===== config.mk =====
export PLATFORM = ihp-sg13g2
export DESIGN_NAME = axi4_single_beat_master
export DESIGN_NICKNAME = d
export VERILOG_FILES = /design/src/rtl/axi4_single_beat_master.sv
export SDC_FILE = /design/constraint.sdc
export NUM_CORES = 1
export LEC_CHECK = 0
export BUFFER_PORTS_ARGS = -buffer_cell sg13g2_buf_4
export CORE_MARGIN = 20
export CORE_UTILIZATION = 42
export DETAILED_ROUTE_END_ITERATION = 10
export GPL_ROUTABILITY_DRIVEN = 0
export PLACE_DENSITY_LB_ADDON = 0.05
export SLEW_MARGIN = 20
export SYNTH_ARGS = -nofsm -noshare
export SYNTH_HDL_FRONTEND = slang
export SYNTH_SLANG_ARGS = --single-unit

===== constraint.sdc =====
create_clock -name clk_i -period 5.89 [get_ports clk_i]
set_input_delay 0.8835 -clock clk_i [delete_from_list [all_inputs] [get_ports clk_i]]
set_output_delay 0.8835 -clock clk_i [all_outputs]
set_load 0.01 [all_outputs]

===== src/rtl/axi4_single_beat_master.sv =====
// Single-outstanding AXI4 initiator: takes one command, issues one single-beat INCR
// write or read, and returns the response or a timeout indication.
module axi4_single_beat_master #(
    parameter int          AXI_ADDR_WIDTH   = 6,
    parameter int          AXI_DATA_WIDTH   = 128,
    parameter int          AXI_STROBE_WIDTH = AXI_DATA_WIDTH >> 3,
    parameter logic [15:0] AXI_ID           = 16'h0000,
    parameter int          TIMEOUT_CYCLES   = 1024
) (
    input  logic                        clk_i,
    input  logic                        reset_i,
    // command / response
    input  logic                        cmd_valid_i,
    output logic                        cmd_ready_o,
    input  logic                        cmd_write_i,
    input  logic [AXI_ADDR_WIDTH-1:0]   cmd_addr_i,
    input  logic [AXI_DATA_WIDTH-1:0]   cmd_wdata_i,
    input  logic [AXI_STROBE_WIDTH-1:0] cmd_wstrb_i,
    output logic                        rsp_valid_o,
    input  logic                        rsp_ready_i,
    output logic [AXI_DATA_WIDTH-1:0]   rsp_rdata_o,
    output logic [1:0]                  rsp_resp_o,
    output logic                        rsp_timeout_o,
    // AW
    output logic [AXI_ADDR_WIDTH-1:0]   m_axi_awaddr_o,
    output logic                        m_axi_awvalid_o,
    output logic [15:0]                 m_axi_awid_o,
    output logic [1:0]                  m_axi_awburst_o,
    output logic [2:0]                  m_axi_awsize_o,
    output logic [7:0]                  m_axi_awlen_o,
    output logic                        m_axi_awuser_o,
    input  logic                        m_axi_awready_i,
    // W
    output logic [AXI_DATA_WIDTH-1:0]   m_axi_wdata_o,
    output logic [AXI_STROBE_WIDTH-1:0] m_axi_wstrb_o,
    output logic                        m_axi_wvalid_o,
    output logic                        m_axi_wlast_o,
    input  logic                        m_axi_wready_i,
    // B
    input  logic                        m_axi_bvalid_i,
    input  logic [1:0]                  m_axi_bresp_i,
    input  logic [15:0]                 m_axi_bid_i,
    output logic                        m_axi_bready_o,
    // AR
    output logic [AXI_ADDR_WIDTH-1:0]   m_axi_araddr_o,
    output logic                        m_axi_arvalid_o,
    output logic [15:0]                 m_axi_arid_o,
    output logic [1:0]                  m_axi_arburst_o,
    output logic [2:0]                  m_axi_arsize_o,
    output logic [7:0]                  m_axi_arlen_o,
    output logic                        m_axi_aruser_o,
    input  logic                        m_axi_arready_i,
    // R
    input  logic                        m_axi_rvalid_i,
    input  logic [AXI_DATA_WIDTH-1:0]   m_axi_rdata_i,
    input  logic [1:0]                  m_axi_rresp_i,
    input  logic                        m_axi_rlast_i,
    input  logic [15:0]                 m_axi_rid_i,
    output logic                        m_axi_rready_o
);

    localparam int              CW       = $clog2(TIMEOUT_CYCLES + 1);
    localparam logic [CW-1:0]   CNT_LAST = CW'(TIMEOUT_CYCLES - 1);
    localparam logic [2:0]      BEAT_SZ  = 3'($clog2(AXI_STROBE_WIDTH));
    localparam logic [1:0]      RESP_ERR = 2'b10;

    typedef enum logic [2:0] {IDLE, WR_AW_W, WAIT_B, RD_AR, WAIT_R, RSP} state_t;

    state_t                      state_q, state_d;
    logic                        cmd_ready_q, cmd_ready_d;
    logic                        awvalid_q, awvalid_d;
    logic                        wvalid_q, wvalid_d;
    logic                        bready_q, bready_d;
    logic                        arvalid_q, arvalid_d;
    logic                        rready_q, rready_d;
    logic                        rsp_valid_q, rsp_valid_d;
    logic [AXI_DATA_WIDTH-1:0]   rsp_rdata_q, rsp_rdata_d;
    logic [1:0]                  rsp_resp_q, rsp_resp_d;
    logic                        rsp_timeout_q, rsp_timeout_d;
    logic [AXI_ADDR_WIDTH-1:0]   addr_q, addr_d;
    logic [AXI_DATA_WIDTH-1:0]   wdata_q, wdata_d;
    logic [AXI_STROBE_WIDTH-1:0] wstrb_q, wstrb_d;
    logic [CW-1:0]               cnt_q, cnt_d;

    always_ff @(posedge clk_i or posedge reset_i) begin
        if (reset_i) begin
            state_q       <= IDLE;
            cmd_ready_q   <= 1'b1;
            awvalid_q     <= 1'b0;
            wvalid_q      <= 1'b0;
            bready_q      <= 1'b0;
            arvalid_q     <= 1'b0;
            rready_q      <= 1'b0;
            rsp_valid_q   <= 1'b0;
            rsp_rdata_q   <= '0;
            rsp_resp_q    <= '0;
            rsp_timeout_q <= 1'b0;
            addr_q        <= '0;
            wdata_q       <= '0;
            wstrb_q       <= '0;
            cnt_q         <= '0;
        end else begin
            state_q       <= state_d;
            cmd_ready_q   <= cmd_ready_d;
            awvalid_q     <= awvalid_d;
            wvalid_q      <= wvalid_d;
            bready_q      <= bready_d;
            arvalid_q     <= arvalid_d;
            rready_q      <= rready_d;
            rsp_valid_q   <= rsp_valid_d;
            rsp_rdata_q   <= rsp_rdata_d;
            rsp_resp_q    <= rsp_resp_d;
            rsp_timeout_q <= rsp_timeout_d;
            addr_q        <= addr_d;
            wdata_q       <= wdata_d;
            wstrb_q       <= wstrb_d;
            cnt_q         <= cnt_d;
        end
    end

    always_comb begin
        state_d       = state_q;
        cmd_ready_d   = cmd_ready_q;
        awvalid_d     = awvalid_q;
        wvalid_d      = wvalid_q;
        bready_d      = bready_q;
        arvalid_d     = arvalid_q;
        rready_d      = rready_q;
        rsp_valid_d   = rsp_valid_q;
        rsp_rdata_d   = rsp_rdata_q;
        rsp_resp_d    = rsp_resp_q;
        rsp_timeout_d = rsp_timeout_q;
        addr_d        = addr_q;
        wdata_d       = wdata_q;
        wstrb_d       = wstrb_q;
        cnt_d         = cnt_q;

        unique case (state_q)
            IDLE: begin
                if (cmd_valid_i) begin
                    addr_d      = cmd_addr_i;
                    wdata_d     = cmd_wdata_i;
                    wstrb_d     = cmd_wstrb_i;
                    cmd_ready_d = 1'b0;
                    if (cmd_write_i) begin
                        awvalid_d = 1'b1;
                        wvalid_d  = 1'b1;
                        state_d   = WR_AW_W;
                    end else begin
                        arvalid_d = 1'b1;
                        state_d   = RD_AR;
                    end
                end
            end
            WR_AW_W: begin
                // AW and W complete independently; B wait starts once both are done.
                if (awvalid_q && m_axi_awready_i) awvalid_d = 1'b0;
                if (wvalid_q && m_axi_wready_i)   wvalid_d  = 1'b0;
                if (!awvalid_d && !wvalid_d) begin
                    bready_d = 1'b1;
                    cnt_d    = '0;
                    state_d  = WAIT_B;
                end
            end
            RD_AR: begin
                if (m_axi_arready_i) begin
                    arvalid_d = 1'b0;
                    rready_d  = 1'b1;
                    cnt_d     = '0;
                    state_d   = WAIT_R;
                end
            end
            WAIT_B: begin
                if (m_axi_bvalid_i) begin
                    bready_d      = 1'b0;
                    rsp_valid_d   = 1'b1;
                    rsp_rdata_d   = '0;
                    rsp_resp_d    = (m_axi_bid_i == AXI_ID) ? m_axi_bresp_i : RESP_ERR;
                    rsp_timeout_d = 1'b0;
                    state_d       = RSP;
                end else if (cnt_q == CNT_LAST) begin
                    bready_d      = 1'b0;
                    rsp_valid_d   = 1'b1;
                    rsp_rdata_d   = '0;
                    rsp_resp_d    = RESP_ERR;
                    rsp_timeout_d = 1'b1;
                    state_d       = RSP;
                end else begin
                    cnt_d = cnt_q + 1'b1;
                end
            end
            WAIT_R: begin
                if (m_axi_rvalid_i) begin
                    rready_d      = 1'b0;
                    rsp_valid_d   = 1'b1;
                    rsp_rdata_d   = m_axi_rdata_i;
                    rsp_resp_d    = (m_axi_rid_i == AXI_ID && m_axi_rlast_i) ? m_axi_rresp_i
                                                                            : RESP_ERR;
                    rsp_timeout_d = 1'b0;
                    state_d       = RSP;
                end else if (cnt_q == CNT_LAST) begin
                    rready_d      = 1'b0;
                    rsp_valid_d   = 1'b1;
                    rsp_rdata_d   = '0;
                    rsp_resp_d    = RESP_ERR;
                    rsp_timeout_d = 1'b1;
                    state_d       = RSP;
                end else begin
                    cnt_d = cnt_q + 1'b1;
                end
            end
            RSP: begin
                if (rsp_ready_i) begin
                    rsp_valid_d = 1'b0;
                    cmd_ready_d = 1'b1;
                    state_d     = IDLE;
                end
            end
            default: state_d = IDLE;
        endcase
    end

    assign cmd_ready_o     = cmd_ready_q;
    assign rsp_valid_o     = rsp_valid_q;
    assign rsp_rdata_o     = rsp_rdata_q;
    assign rsp_resp_o      = rsp_resp_q;
    assign rsp_timeout_o   = rsp_timeout_q;

    assign m_axi_awaddr_o  = addr_q;
    assign m_axi_awvalid_o = awvalid_q;
    assign m_axi_awid_o    = AXI_ID;
    assign m_axi_awburst_o = 2'b01;
    assign m_axi_awsize_o  = BEAT_SZ;
    assign m_axi_awlen_o   = 8'd0;
    assign m_axi_awuser_o  = 1'b0;

    assign m_axi_wdata_o   = wdata_q;
    assign m_axi_wstrb_o   = wstrb_q;
    assign m_axi_wvalid_o  = wvalid_q;
    assign m_axi_wlast_o   = 1'b1;
    assign m_axi_bready_o  = bready_q;

    assign m_axi_araddr_o  = addr_q;
    assign m_axi_arvalid_o = arvalid_q;
    assign m_axi_arid_o    = AXI_ID;
    assign m_axi_arburst_o = 2'b01;
    assign m_axi_arsize_o  = BEAT_SZ;
    assign m_axi_arlen_o   = 8'd0;
    assign m_axi_aruser_o  = 1'b0;
    assign m_axi_rready_o  = rready_q;

endmodule


== Word level (Yosys, flattened, before mapping) ==
Index checks and enable logic that the tools add are counted.

* Flip-flop bits (word level): 302
* Input port bits: 325
* Output and inout bits: 355
* Logic and storage cells: 114

* $add $sub $neg: 1
* Equal/unequal tests: 16
* Muxes and demuxes: 56
* Reductions and logical operators: 26

{| class="wikitable"
|+ Operators with widths
! kind !! count
|-
| $mux 128 || 3
|-
| $pmux 128 s2 || 1
|-
| $mux 11 || 5
|-
| $pmux 11 s4 || 1
|-
| $logic_not 16->1 || 2
|-
| $mux 1 || 23
|-
| $mux 3 || 7
|-
| $pmux 3 s6 || 1
|-
| $ne 2x2->1 const B || 8
|-
| $pmux 1 s2 || 7
|-
| $mux 2 || 6
|-
| $reduce_and 3->1 || 4
|-
| $reduce_bool 2->1 || 6
|-
| $add 11x1->11 const B || 1
|-
| $eq 11x10->1 const B || 1
|-
| $reduce_and 4->1 || 2
|-
| $eq 3x2->1 const B || 2
|-
| $eq 3x3->1 const B || 2
|-
| $ne 3x3->1 const B || 2
|-
| $reduce_and 5->1 || 1
|-
| $logic_and 1x1->1 || 4
|-
| $pmux 2 s2 || 1
|-
| $reduce_and 2->1 || 2
|-
| $reduce_bool 4->1 || 1
|-
| 5 further kinds || 6
|}

== Logic depth before layout (Yosys ltp) ==
Gate-level depths: netlist of run 1.

* Depth after elaboration: 7
* Depth in mapped cells: 9

== Least setup slack after synthesis of run 1 ==
OpenSTA, ideal clock, no wires.

* Path kind: in2reg
* Start: in m_axi_bvalid_i
* End: reg rsp_resp_q[1] (netlist: rsp_resp_o[1])
* Arrival time: 1.593 ns
* Required time: 5.752 ns
* Slack: 4.159 ns
* Stages on the path: 8
* Path buffers: 4
* Cell sequence: buf_2 nand3b_1 a21oi_1 a21oi_1 buf_4 buf_8 buf_4 a221oi_1

* Longest elaborated chain between the ends: 2

{| class="wikitable"
|+ Ends and longest elaborated chain
! item !! line !! text
|-
| start, declared || 40 || <nowiki>input logic m_axi_bvalid_i,</nowiki>
|-
| $mux 2 || 174 || <nowiki>if (m_axi_bvalid_i) begin</nowiki>
|-
| $pmux 2 s2 || 138 || <nowiki>unique case (state_q)</nowiki>
|-
| end signal, assigned || 112 || <nowiki>rsp_resp_q <= rsp_resp_d;</nowiki>
|-
| end, declared || 78 || <nowiki>logic [1:0] rsp_resp_q, rsp_resp_d;</nowiki>
|}

No other way between the ends.
A chain may end at the register's enable or synchronous reset.

== Worst setup path after layout of run 1 ==
* Start: reg state_q[1]
* End: reg rsp_rdata_q[69] (netlist: rsp_rdata_o[69])

* Longest elaborated chain between the ends: 2
* Elaborated cells on any way between the ends: 4
* Classes of those cells: eq/ne: 2; mux: 1; reduce/logical: 1

{| class="wikitable"
|+ Ends and longest elaborated chain
! item !! line !! text
|-
| start, declared || 69 || <nowiki>state_t state_q, state_d;</nowiki>
|-
| start signal, assigned || 103 || <nowiki>state_q <= state_d;</nowiki>
|-
| $eq 3x3->1 / $eq 3x2->1 (equally long branches) || 138 ||
|-
| $pmux 128 s2 / $reduce_bool 2->1 (equally long branches) || -- ||
|-
| end signal, assigned || 111 || <nowiki>rsp_rdata_q <= rsp_rdata_d;</nowiki>
|-
| end, declared || 77 || <nowiki>logic [AXI_DATA_WIDTH-1:0] rsp_rdata_q, rsp_rdata_d;</nowiki>
|}

Several ways; a longest one is shown, not always the timed one.

==> flow_summary.toml, run 1 <==
[layout]
nets = 2047
layout_commonest_cell = "buf_4"
area_growth_pct = 50.10
fin_util = 0.6406
final_area_um2 = 33400
n_antenna_cell = 0
fill_cells = 2454
layout-drive-gt1-share = 0.3894
layout_common_cells = "buf_4, dfrbpq_1, mux2_1"

[placement]
io_buffers = 618
hpwl_um = 55750
placed_cell_area_um2 = 31370

[worst_setup_path]
worstSetupEndpointType = "flop"
critical_path.max_stage_delay_ns = 0.27
slowest_stage = "a21oi_1"
cp_data_arrival_time_ns = 2.42
crit_start = "state_q[1]$_DFFE_PP0P_"
reg2reg_slack_ns = 3.65
r2r_cells = 11
crit_top_cell = "buf_1"
cp-endpoint = "rsp_rdata_o[69]$_DFFE_PP0P_"
cp_max_fo = 8
r2r_end = "rsp_rdata_o[69]$_DFFE_PP0P_"
path_cells = "buf_1 > nand2b_1 > a21oi_1 > a21oi_1 > buf_1 > buf_1 > buf_1 > buf_1 > buf_1 > a22oi_1 > inv_1"
cp-start-kind = "flop"
r2r-start = "state_q[1]$_DFFE_PP0P_"
critPathKind = "reg -> reg"
cp_data_required_time_ns = 6.07

[run]
drv_cap = 0

[drt]
route.detailed.drc = 0
wl_per_cell_um = 37.71
wl_metal4_um = 959
drt_iter0_drc = 436
metal3WireLength_um = 30440
via_per_inst = 5.569
vias = 9596
antenna_left = 0
wl_metal2_um = 33570
wl_um = 64970
first_pass_iters = 4

[sta]
hold_viol = 0
period_needed_ns = 2.239
rsz0062_at_grt = "false"
tightest_slew_ns = 0.5876
slew_viol_final = 0
fmax_mhz = 446.6
max-slew-margin-rel = 0.7657
fin_crit_sh = 0.3802
final.setup.tns_ns = 0
skew_ns = 0.009682
hold_slack_ns = 0.2869
finalSetupViolations = 0
drv_fanout = 0

[pwr]
finalPower_w = 0.008501
power_density_nw_per_um2 = 254.5
ir_worst_vdd_mv = 5.722
p_leak_nw = 1494

[die]
ioPinCount = 680
die_x_um = 270.2
dieArea_um2 = 73010
initial_core_util = 0.4268
die_h_um = 270.2
nWellTaps = 0
rows = 60
core-area_um2 = 52150

[synth]
syn_area_per_cell_um2 = 22.26
synthesis.area_um2 = 22260
synth_cell_types = 29
yosysWarningCount = 1
seq_area_frac_synth = 0.6649
synth-seq-cells = 302
synthCells = 1000

[clocking]
hold_buffers = 0
htreeDepth = 3
ctsResizeCount = 0
clock_path_buffers = 3
tritoncts = "built"
clk_pin_slew_ns = 0.03
cts_made_buffers = 47
clock_sinks = 302
clock-root-buffer = "buf_8"
clock_latency_ns = 0.31
postCtsSetupBuffers = 0

[global_routing]
grt_overflow = 0
grt_first_pass_wirelength_um = 90300
antenna_found_initial = 0
grt_pass1_vias = 10540
grt_max_degree = 9
grt.total_usage = 0.1124

[status]
status = "finished clean"

[hold_path]
hold_path_class = "reg -> reg"
## where the power goes
part	internal (W)	switching, W
registers	0.00400	0.000344
logic	0.00143	0.00103
clock network	0.00110	0.000597
total	0.00653	0.00197
## worst max-delay path: cells and delay by family, from the launching register on
| kind | cells | cell delay (ns) |
|---|---|---|
| flops | 1 | 0.25 |
| simple gates | 1 | 0.23 |
| compound gates | 3 | 0.59 |
| buf+inv | 7 | 1.05 |
## how the worst min path moves through the flow
stage	startpoint	end	slack (ns)	cells after the start
after floorplan	cnt_q[10]$_DFFE_PP0P_	cnt_q[10]$_DFFE_PP0P_	0.27	2
after global placement	rsp_resp_o[0]$_DFFE_PP0P_	rsp_resp_o[0]$_DFFE_PP0P_	0.28	2
after detailed placement	rsp_resp_o[0]$_DFFE_PP0P_	rsp_resp_o[0]$_DFFE_PP0P_	0.28	2
after CTS	rsp_resp_o[0]$_DFFE_PP0P_	rsp_resp_o[0]$_DFFE_PP0P_	0.29	2
after global routing	rsp_resp_o[0]$_DFFE_PP0P_	rsp_resp_o[0]$_DFFE_PP0P_	0.30	2
final	rsp_resp_o[0]$_DFFE_PP0P_	rsp_resp_o[0]$_DFFE_PP0P_	0.29	2
## sequential cells by signal (all words and copies together), names as in the netlist
signal,flops
rsp_rdata_o,128
m_axi_arvalid_o,1
m_axi_rready_o,1
cmd_ready_o,1
rsp_valid_o,1
m_axi_wvalid_o,1
m_axi_awvalid_o,1
m_axi_wstrb_o,16
rsp_resp_o,2
m_axi_wdata_o,128
rsp_timeout_o,1
m_axi_bready_o,1
m_axi_araddr_o,6
state_q,3
cnt_q,11
## cells by family (layout without fill, tap and decap cells)
| logic type | Yosys count | in the layout | share of synthesized area |
|---|---|---|---|
| other | 2 | 61 | 0.0006524 |
| buffers and inverters | 273 | 937 | 0.08839 |
| DFF | 302 | 302 | 0.6649 |
| AOI/OAI and AO/OA | 181 | 181 | 0.08637 |
| muxes | 150 | 150 | 0.1223 |
| and+or+nand+nor | 92 | 92 | 0.03735 |
## synth_stat cells, drive strengths merged
| cell | instances | area share |
|---|---|---|
| a21o | 6 | 0.0034 |
| dfrbpq | 302 | 0.66 |
| nand2 | 26 | 0.0085 |
| nand3b | 5 | 0.0029 |
| mux2 | 150 | 0.12 |
| or2 | 2 | 0.00082 |
| buf | 124 | 0.052 |
| o21ai | 23 | 0.0094 |
| and3 | 1 | 0.00057 |
| nor2b | 5 | 0.0022 |
| tielo | 1 | 0.00033 |
| nor4 | 13 | 0.0068 |
| a21oi | 13 | 0.0053 |
| and2 | 3 | 0.0012 |
| nand3 | 4 | 0.0016 |
| nor2 | 16 | 0.0052 |
| nand2b | 5 | 0.0020 |
| inv | 149 | 0.036 |
| a221oi | 3 | 0.0020 |
| a22oi | 136 | 0.066 |
| nand4 | 5 | 0.0024 |
| or3 | 1 | 0.00057 |
| nor3 | 6 | 0.0024 |
| tiehi | 1 | 0.00033 |
## area by class of cell
class	count	area, um^2	share of cell area
clock buffers	49	2027	0.06067
inverters	149	812.9	0.02433
flip-flops and latches	302	14790	0.4429
repair buffers	738	9841	0.2946
multi-input cells	423	5479	0.1640
clock inverters	1	7.258	0.0002173
tie cells	61	442.7	0.01325
## metrics by stage
stage               setup slack (ns)  instances
floorplan                      2.226       1059
global placement               3.430       1673
detailed placement             3.366       1673
CTS                            3.651       1723
global route                   3.447       1723
finish                         3.651       1723
## metal layers
layer | vias to the layer above | GRT usage | share of wire
Metal3 | 113 | 0.1886 | 0.47
Metal5 | - | 0 | 0
Metal2 | 4498 | 0.2672 | 0.52
Metal4 | 0 | 0.002136 | 0.015
Metal1 | 4985 | - | -
Power figures use the tool's default switching activity.
==> run 2, diff against run 1 <==
Settings changed: CORE_UTILIZATION 42 to 47.
Clock period 5.89 ns to 2.2 ns, I/O delays scaled along.
==> run 2 against run 1 <==
Compared with the run above: die area is 9.1% lower; sequential share of layout area is 0.25 points lower; largest power group unchanged; sequential cell count stayed put; critical path depth is 4 lower.
==> flow_summary.toml, run 2 (synthesis gave the netlist of run 1 again) <==
[run]
drv_cap = 0

[worst_setup_path]
cp_data_required_time_ns = 2.38
cp-start-kind = "flop"
r2r_cells = 7
worstSetupEndpointType = "flop"
r2r_end = "rsp_rdata_o[49]$_DFFE_PP0P_"
critPathKind = "reg -> reg"
cp_data_arrival_time_ns = 2.05
reg2reg_slack_ns = 0.33
r2r-start = "cnt_q[1]$_DFFE_PP0P_"
cp_max_fo = 8

[drt]
drt_iter0_drc = 442
wl_um = 65810
first_pass_iters = 5
metal3WireLength_um = 30850
wl_metal2_um = 33770
antenna_left = 0
route.detailed.drc = 0
wl_per_cell_um = 37.78
wl_metal4_um = 1187
vias = 9949
via_per_inst = 5.711

[die]
nWellTaps = 0
rows = 56
ioPinCount = 680
die_x_um = 257.6
initial_core_util = 0.4835
die_h_um = 257.6
dieArea_um2 = 66360
core-area_um2 = 46030

[layout]
n_antenna_cell = 0
area_growth_pct = 50.94
layout-drive-gt1-share = 0.3915
layout_common_cells = "buf_4, dfrbpq_1, mux2_1"
finalNonFillerCells = 1742
nets = 2066
layout_commonest_cell = "buf_4"

[global_routing]
grt_max_degree = 9
antenna_found_initial = 0
grt_overflow = 0
grt_first_pass_wirelength_um = 91120
grt.total_usage = 0.1248
grt_pass1_vias = 10810

[clocking]
cts_made_buffers = 47
hold_buffers = 0
ctsResizeCount = 0
postCtsSetupBuffers = 0
clock_sinks = 302
clk_pin_slew_ns = 0.03
clock-root-buffer = "buf_8"
htreeDepth = 3
clock_path_buffers = 3
clock_latency_ns = 0.30
tritoncts = "built"

[sta]
tightest_slew_ns = 0.5533
hold_viol = 0
finalSetupViolations = 0
max-slew-margin-rel = 0.7794
slew_viol_final = 0
drv_fanout = 0
fin_crit_sh = 0.8498
period_needed_ns = 1.869
final.setup.tns_ns = 0
rsz0062_at_grt = "false"
skew_ns = 0.004444
worst_slack_ns = 0.3305
fmax_mhz = 534.9

[pwr]
ir_worst_vdd_mv = 11.18
power_density_nw_per_um2 = 680.0
p_leak_nw = 1124

[hold_path]
hold_path_class = "in -> reg"
hold_depth = 3
hold_path_end = "rsp_resp_o[1]$_DFFE_PP0P_"
holdCritStartpoint = "m_axi_rresp_i[1]"

[placement]
hpwl_um = 55770
io_buffers = 618
place_inst = 1692
preCtsSetupSlack_ns = 0.3696

[status]
status = "finished clean"
[run 2: layout make-up]
type	count	area [um^2]
timing repair buffer	757	10020
inverter	149	816.5
fill	1872	12440
sequential	302	14790
tie	61	442.7
multi-input combinational	423	5479
clock buffer	49	2027
clock inverter	1	7.258
[run 2: routing by layer]
layer   track usage  vias to the layer above  part of all wire
Metal5            0                        -          0.000015
Metal4     0.002233                        2             0.018
Metal3       0.2092                      162              0.47
Metal2       0.2967                     4768              0.51
Metal1            -                     5017                 -
[run 2: worst max-delay path, cell delays in order (launching register included)]
cell      delay (ns)
dfrbpq_1        0.22
nand4_1         0.30
nor4_2          0.33
a21oi_1         0.33
buf_1           0.22
buf_1           0.16
a22oi_1         0.12
inv_1           0.06
[run 2: through the flow]
stage / power [W] / hold WS, ns / utilization / instance area, um^2
2_1_floorplan: 0.01432 / 0.2685 / - / 22690
3_3_place_gp: 0.01828 / 0.2797 / 0.6856 / 31560
3_5_place_dp: 0.01840 / 0.2855 / 0.6856 / 31560
4_1_cts: 0.02292 / 0.1828 / 0.7298 / 33590
5_1_grt: 0.02367 / 0.1772 / 0.7298 / 33590
6_report: 0.02284 / 0.2049 / 0.7298 / 33590
[run 2: worst max-delay path by stage]
stage	depth (start not counted)	end	slack (ns)	start
global placement	7	rsp_rdata_o[5]$_DFFE_PP0P_	0.47	cnt_q[1]$_DFFE_PP0P_
finish	7	rsp_rdata_o[49]$_DFFE_PP0P_	0.33	cnt_q[1]$_DFFE_PP0P_
detailed placement	7	rsp_rdata_o[116]$_DFFE_PP0P_	0.37	cnt_q[1]$_DFFE_PP0P_
global route	7	rsp_rdata_o[82]$_DFFE_PP0P_	0.11	cnt_q[1]$_DFFE_PP0P_
floorplan	1	cmd_ready_o$_DFFE_PP1P_	0.35	reset_i
CTS	7	rsp_rdata_o[82]$_DFFE_PP0P_	0.35	cnt_q[1]$_DFFE_PP0P_
[run 2: power by group]
group          total, W  switching [W]  internal [W]
clock           0.00450        0.00156       0.00293
combinational   0.00669        0.00282       0.00387
sequential       0.0117       0.000940        0.0107
==> run 3, diff against run 2 <==
Settings changed: CORE_UTILIZATION 47 to 42.
Clock period 2.2 ns to 1.65 ns, I/O delays scaled along.
==> run 3 against run 2 <==
Compared with the run above: first-iteration DRC count decreased by 18%; critical endpoint is now rsp_rdata_o[8]$_DFFE_PP0P_; combinational power grew 34%; total power grew 34%; maximum frequency rose by 25%; largest power group unchanged; global-route usage down 1.2 points.
==> flow_summary.toml, run 3 (synthesis gave the netlist of run 1 again) <==
[drt]
wl_metal4_um = 844
antenna_left = 0
route.detailed.drc = 0
via_per_inst = 5.543
first_pass_iters = 4
metal3WireLength_um = 31060
top_layer_used = "Metal4"
wl_um = 65110
wl_per_cell_um = 37.01
drt_iter0_drc = 364
wl_metal2_um = 33210
vias = 9750

[clocking]
htreeDepth = 3
hold_buffers = 0
clock-root-buffer = "buf_8"
clock_latency_ns = 0.31
tritoncts = "built"
postCtsSetupBuffers = 0
clk_pin_slew_ns = 0.03
clock_path_buffers = 3
clock_sinks = 302
cts_made_buffers = 47

[global_routing]
grt_pass1_vias = 10780
antenna_found_initial = 0
grt_max_degree = 9
grt_overflow = 0
grt.total_usage = 0.1127
grt_first_pass_wirelength_um = 90850

[pwr]
ir_worst_vdd_mv = 20.76
p_leak_nw = 1473
power_density_nw_per_um2 = 899.7

[die]
die_h_um = 270.2
initial_core_util = 0.4268
die_x_um = 270.2
rows = 60
dieArea_um2 = 73010
core-area_um2 = 52150
nWellTaps = 0
ioPinCount = 680

[sta]
final.setup.tns_ns = 0
skew_ns = 0.009420
max-slew-margin-rel = 0.8770
finalSetupViolations = 0
slew_viol_final = 0
hold_viol = 0
worst_slack_ns = 0.1524
rsz0062_at_grt = "false"
fin_crit_sh = 0.9077
tightest_slew_ns = 0.3085
drv_fanout = 0
period_needed_ns = 1.498
fmax_mhz = 667.7

[layout]
layout_commonest_cell = "buf_4"
layout-drive-gt1-share = 0.4019
nets = 2083
area_growth_pct = 52.32
layout_common_cells = "buf_4, dfrbpq_1, mux2_1"
fill_cells = 2420
n_antenna_cell = 0
finalNonFillerCells = 1759

[worst_setup_path]
cp-start-kind = "flop"
crit_start = "state_q[1]$_DFFE_PP0P_"
cp_max_fo = 8
critPathKind = "reg -> reg"
r2r-start = "state_q[1]$_DFFE_PP0P_"
cp_data_arrival_time_ns = 1.68
cp_data_required_time_ns = 1.83
worstSetupEndpointType = "flop"

[placement]
hpwl_um = 56020
place_inst = 1709
io_buffers = 618
preCtsSetupSlack_ns = 0.1217

[status]
status = "finished clean"

[hold_path]
hold_path_class = "in -> reg"
holdCritStartpoint = "m_axi_rdata_i[65]"

[run]
drv_cap = 0
-- run 3: path summary, 6_finish.rpt --
check / end / slack [ns] / cells past startpoint
max: rsp_rdata_o[8]$_DFFE_PP0P_ / 0.15 / 9
min: rsp_rdata_o[65]$_DFFE_PP0P_ / 0.13 / 3
max reg2reg: rsp_rdata_o[8]$_DFFE_PP0P_ / 0.15 / 9
min reg2reg: rsp_resp_o[0]$_DFFE_PP0P_ / 0.29 / 2
max in group asynchronous: rsp_rdata_o[106]$_DFFE_PP0P_ / 0.91 / 5
min in group asynchronous: m_axi_wdata_o[39]$_DFFE_PP0P_ / 0.24 / 3
-- run 3: area by class of cell --
type / count / area [um^2] / area share
inverters: 149 / 823.7 / 0.02430
repair buffers: 774 / 10320 / 0.3044
flip-flops and latches: 302 / 14790 / 0.4364
clock inverters: 1 / 7.258 / 0.0002141
tie cells: 61 / 442.7 / 0.01306
clock buffers: 49 / 2027 / 0.05978
multi-input cells: 423 / 5485 / 0.1618
-- run 3: per-layer routing --
layer / vias to the layer above / GRT usage
Metal2: 4591 / 0.2649
Metal5: - / 0
Metal4: 0 / 0.0007715
Metal1: 5059 / -
Metal3: 100 / 0.1925
-- run 3: metrics by stage --
step / util / power (W) / instance area, um^2 / hold slack (ns)
floorplan: - / 0.01907 / 22700 / 0.2685
global placement: 0.6108 / 0.02454 / 31850 / 0.2783
detailed placement: 0.6109 / 0.02466 / 31860 / 0.2837
CTS: 0.6499 / 0.03066 / 33890 / 0.09732
global route: 0.6501 / 0.03170 / 33900 / 0.08722
finish: 0.6501 / 0.03050 / 33900 / 0.1305
-- run 3: power breakdown --
| group | internal, W | switching, W | total [W] |
|---|---|---|---|
| clock network | 0.00391 | 0.00208 | 0.00599 |
| registers | 0.0143 | 0.00123 | 0.0155 |
| logic | 0.00526 | 0.00372 | 0.00898 |
-- run 3: critical path, cell delays in order (launching register included) --
cell and delay (ns):
dfrbpq_1 0.24, buf_1 0.15, nand2b_1 0.10, a21oi_2 0.14
a21oi_1 0.15, buf_8 0.12, buf_2 0.11, buf_1 0.17
a22oi_1 0.14, inv_1 0.05
-- run 3: timing repair --
| action | 4_1_cts | 5_1_grt |
|---|---|---|
| endpoints found under the hold margin | 0 | 0 |
| setup endpoints to repair | 0 | 52 |
| resized for setup | 0 | 3 |
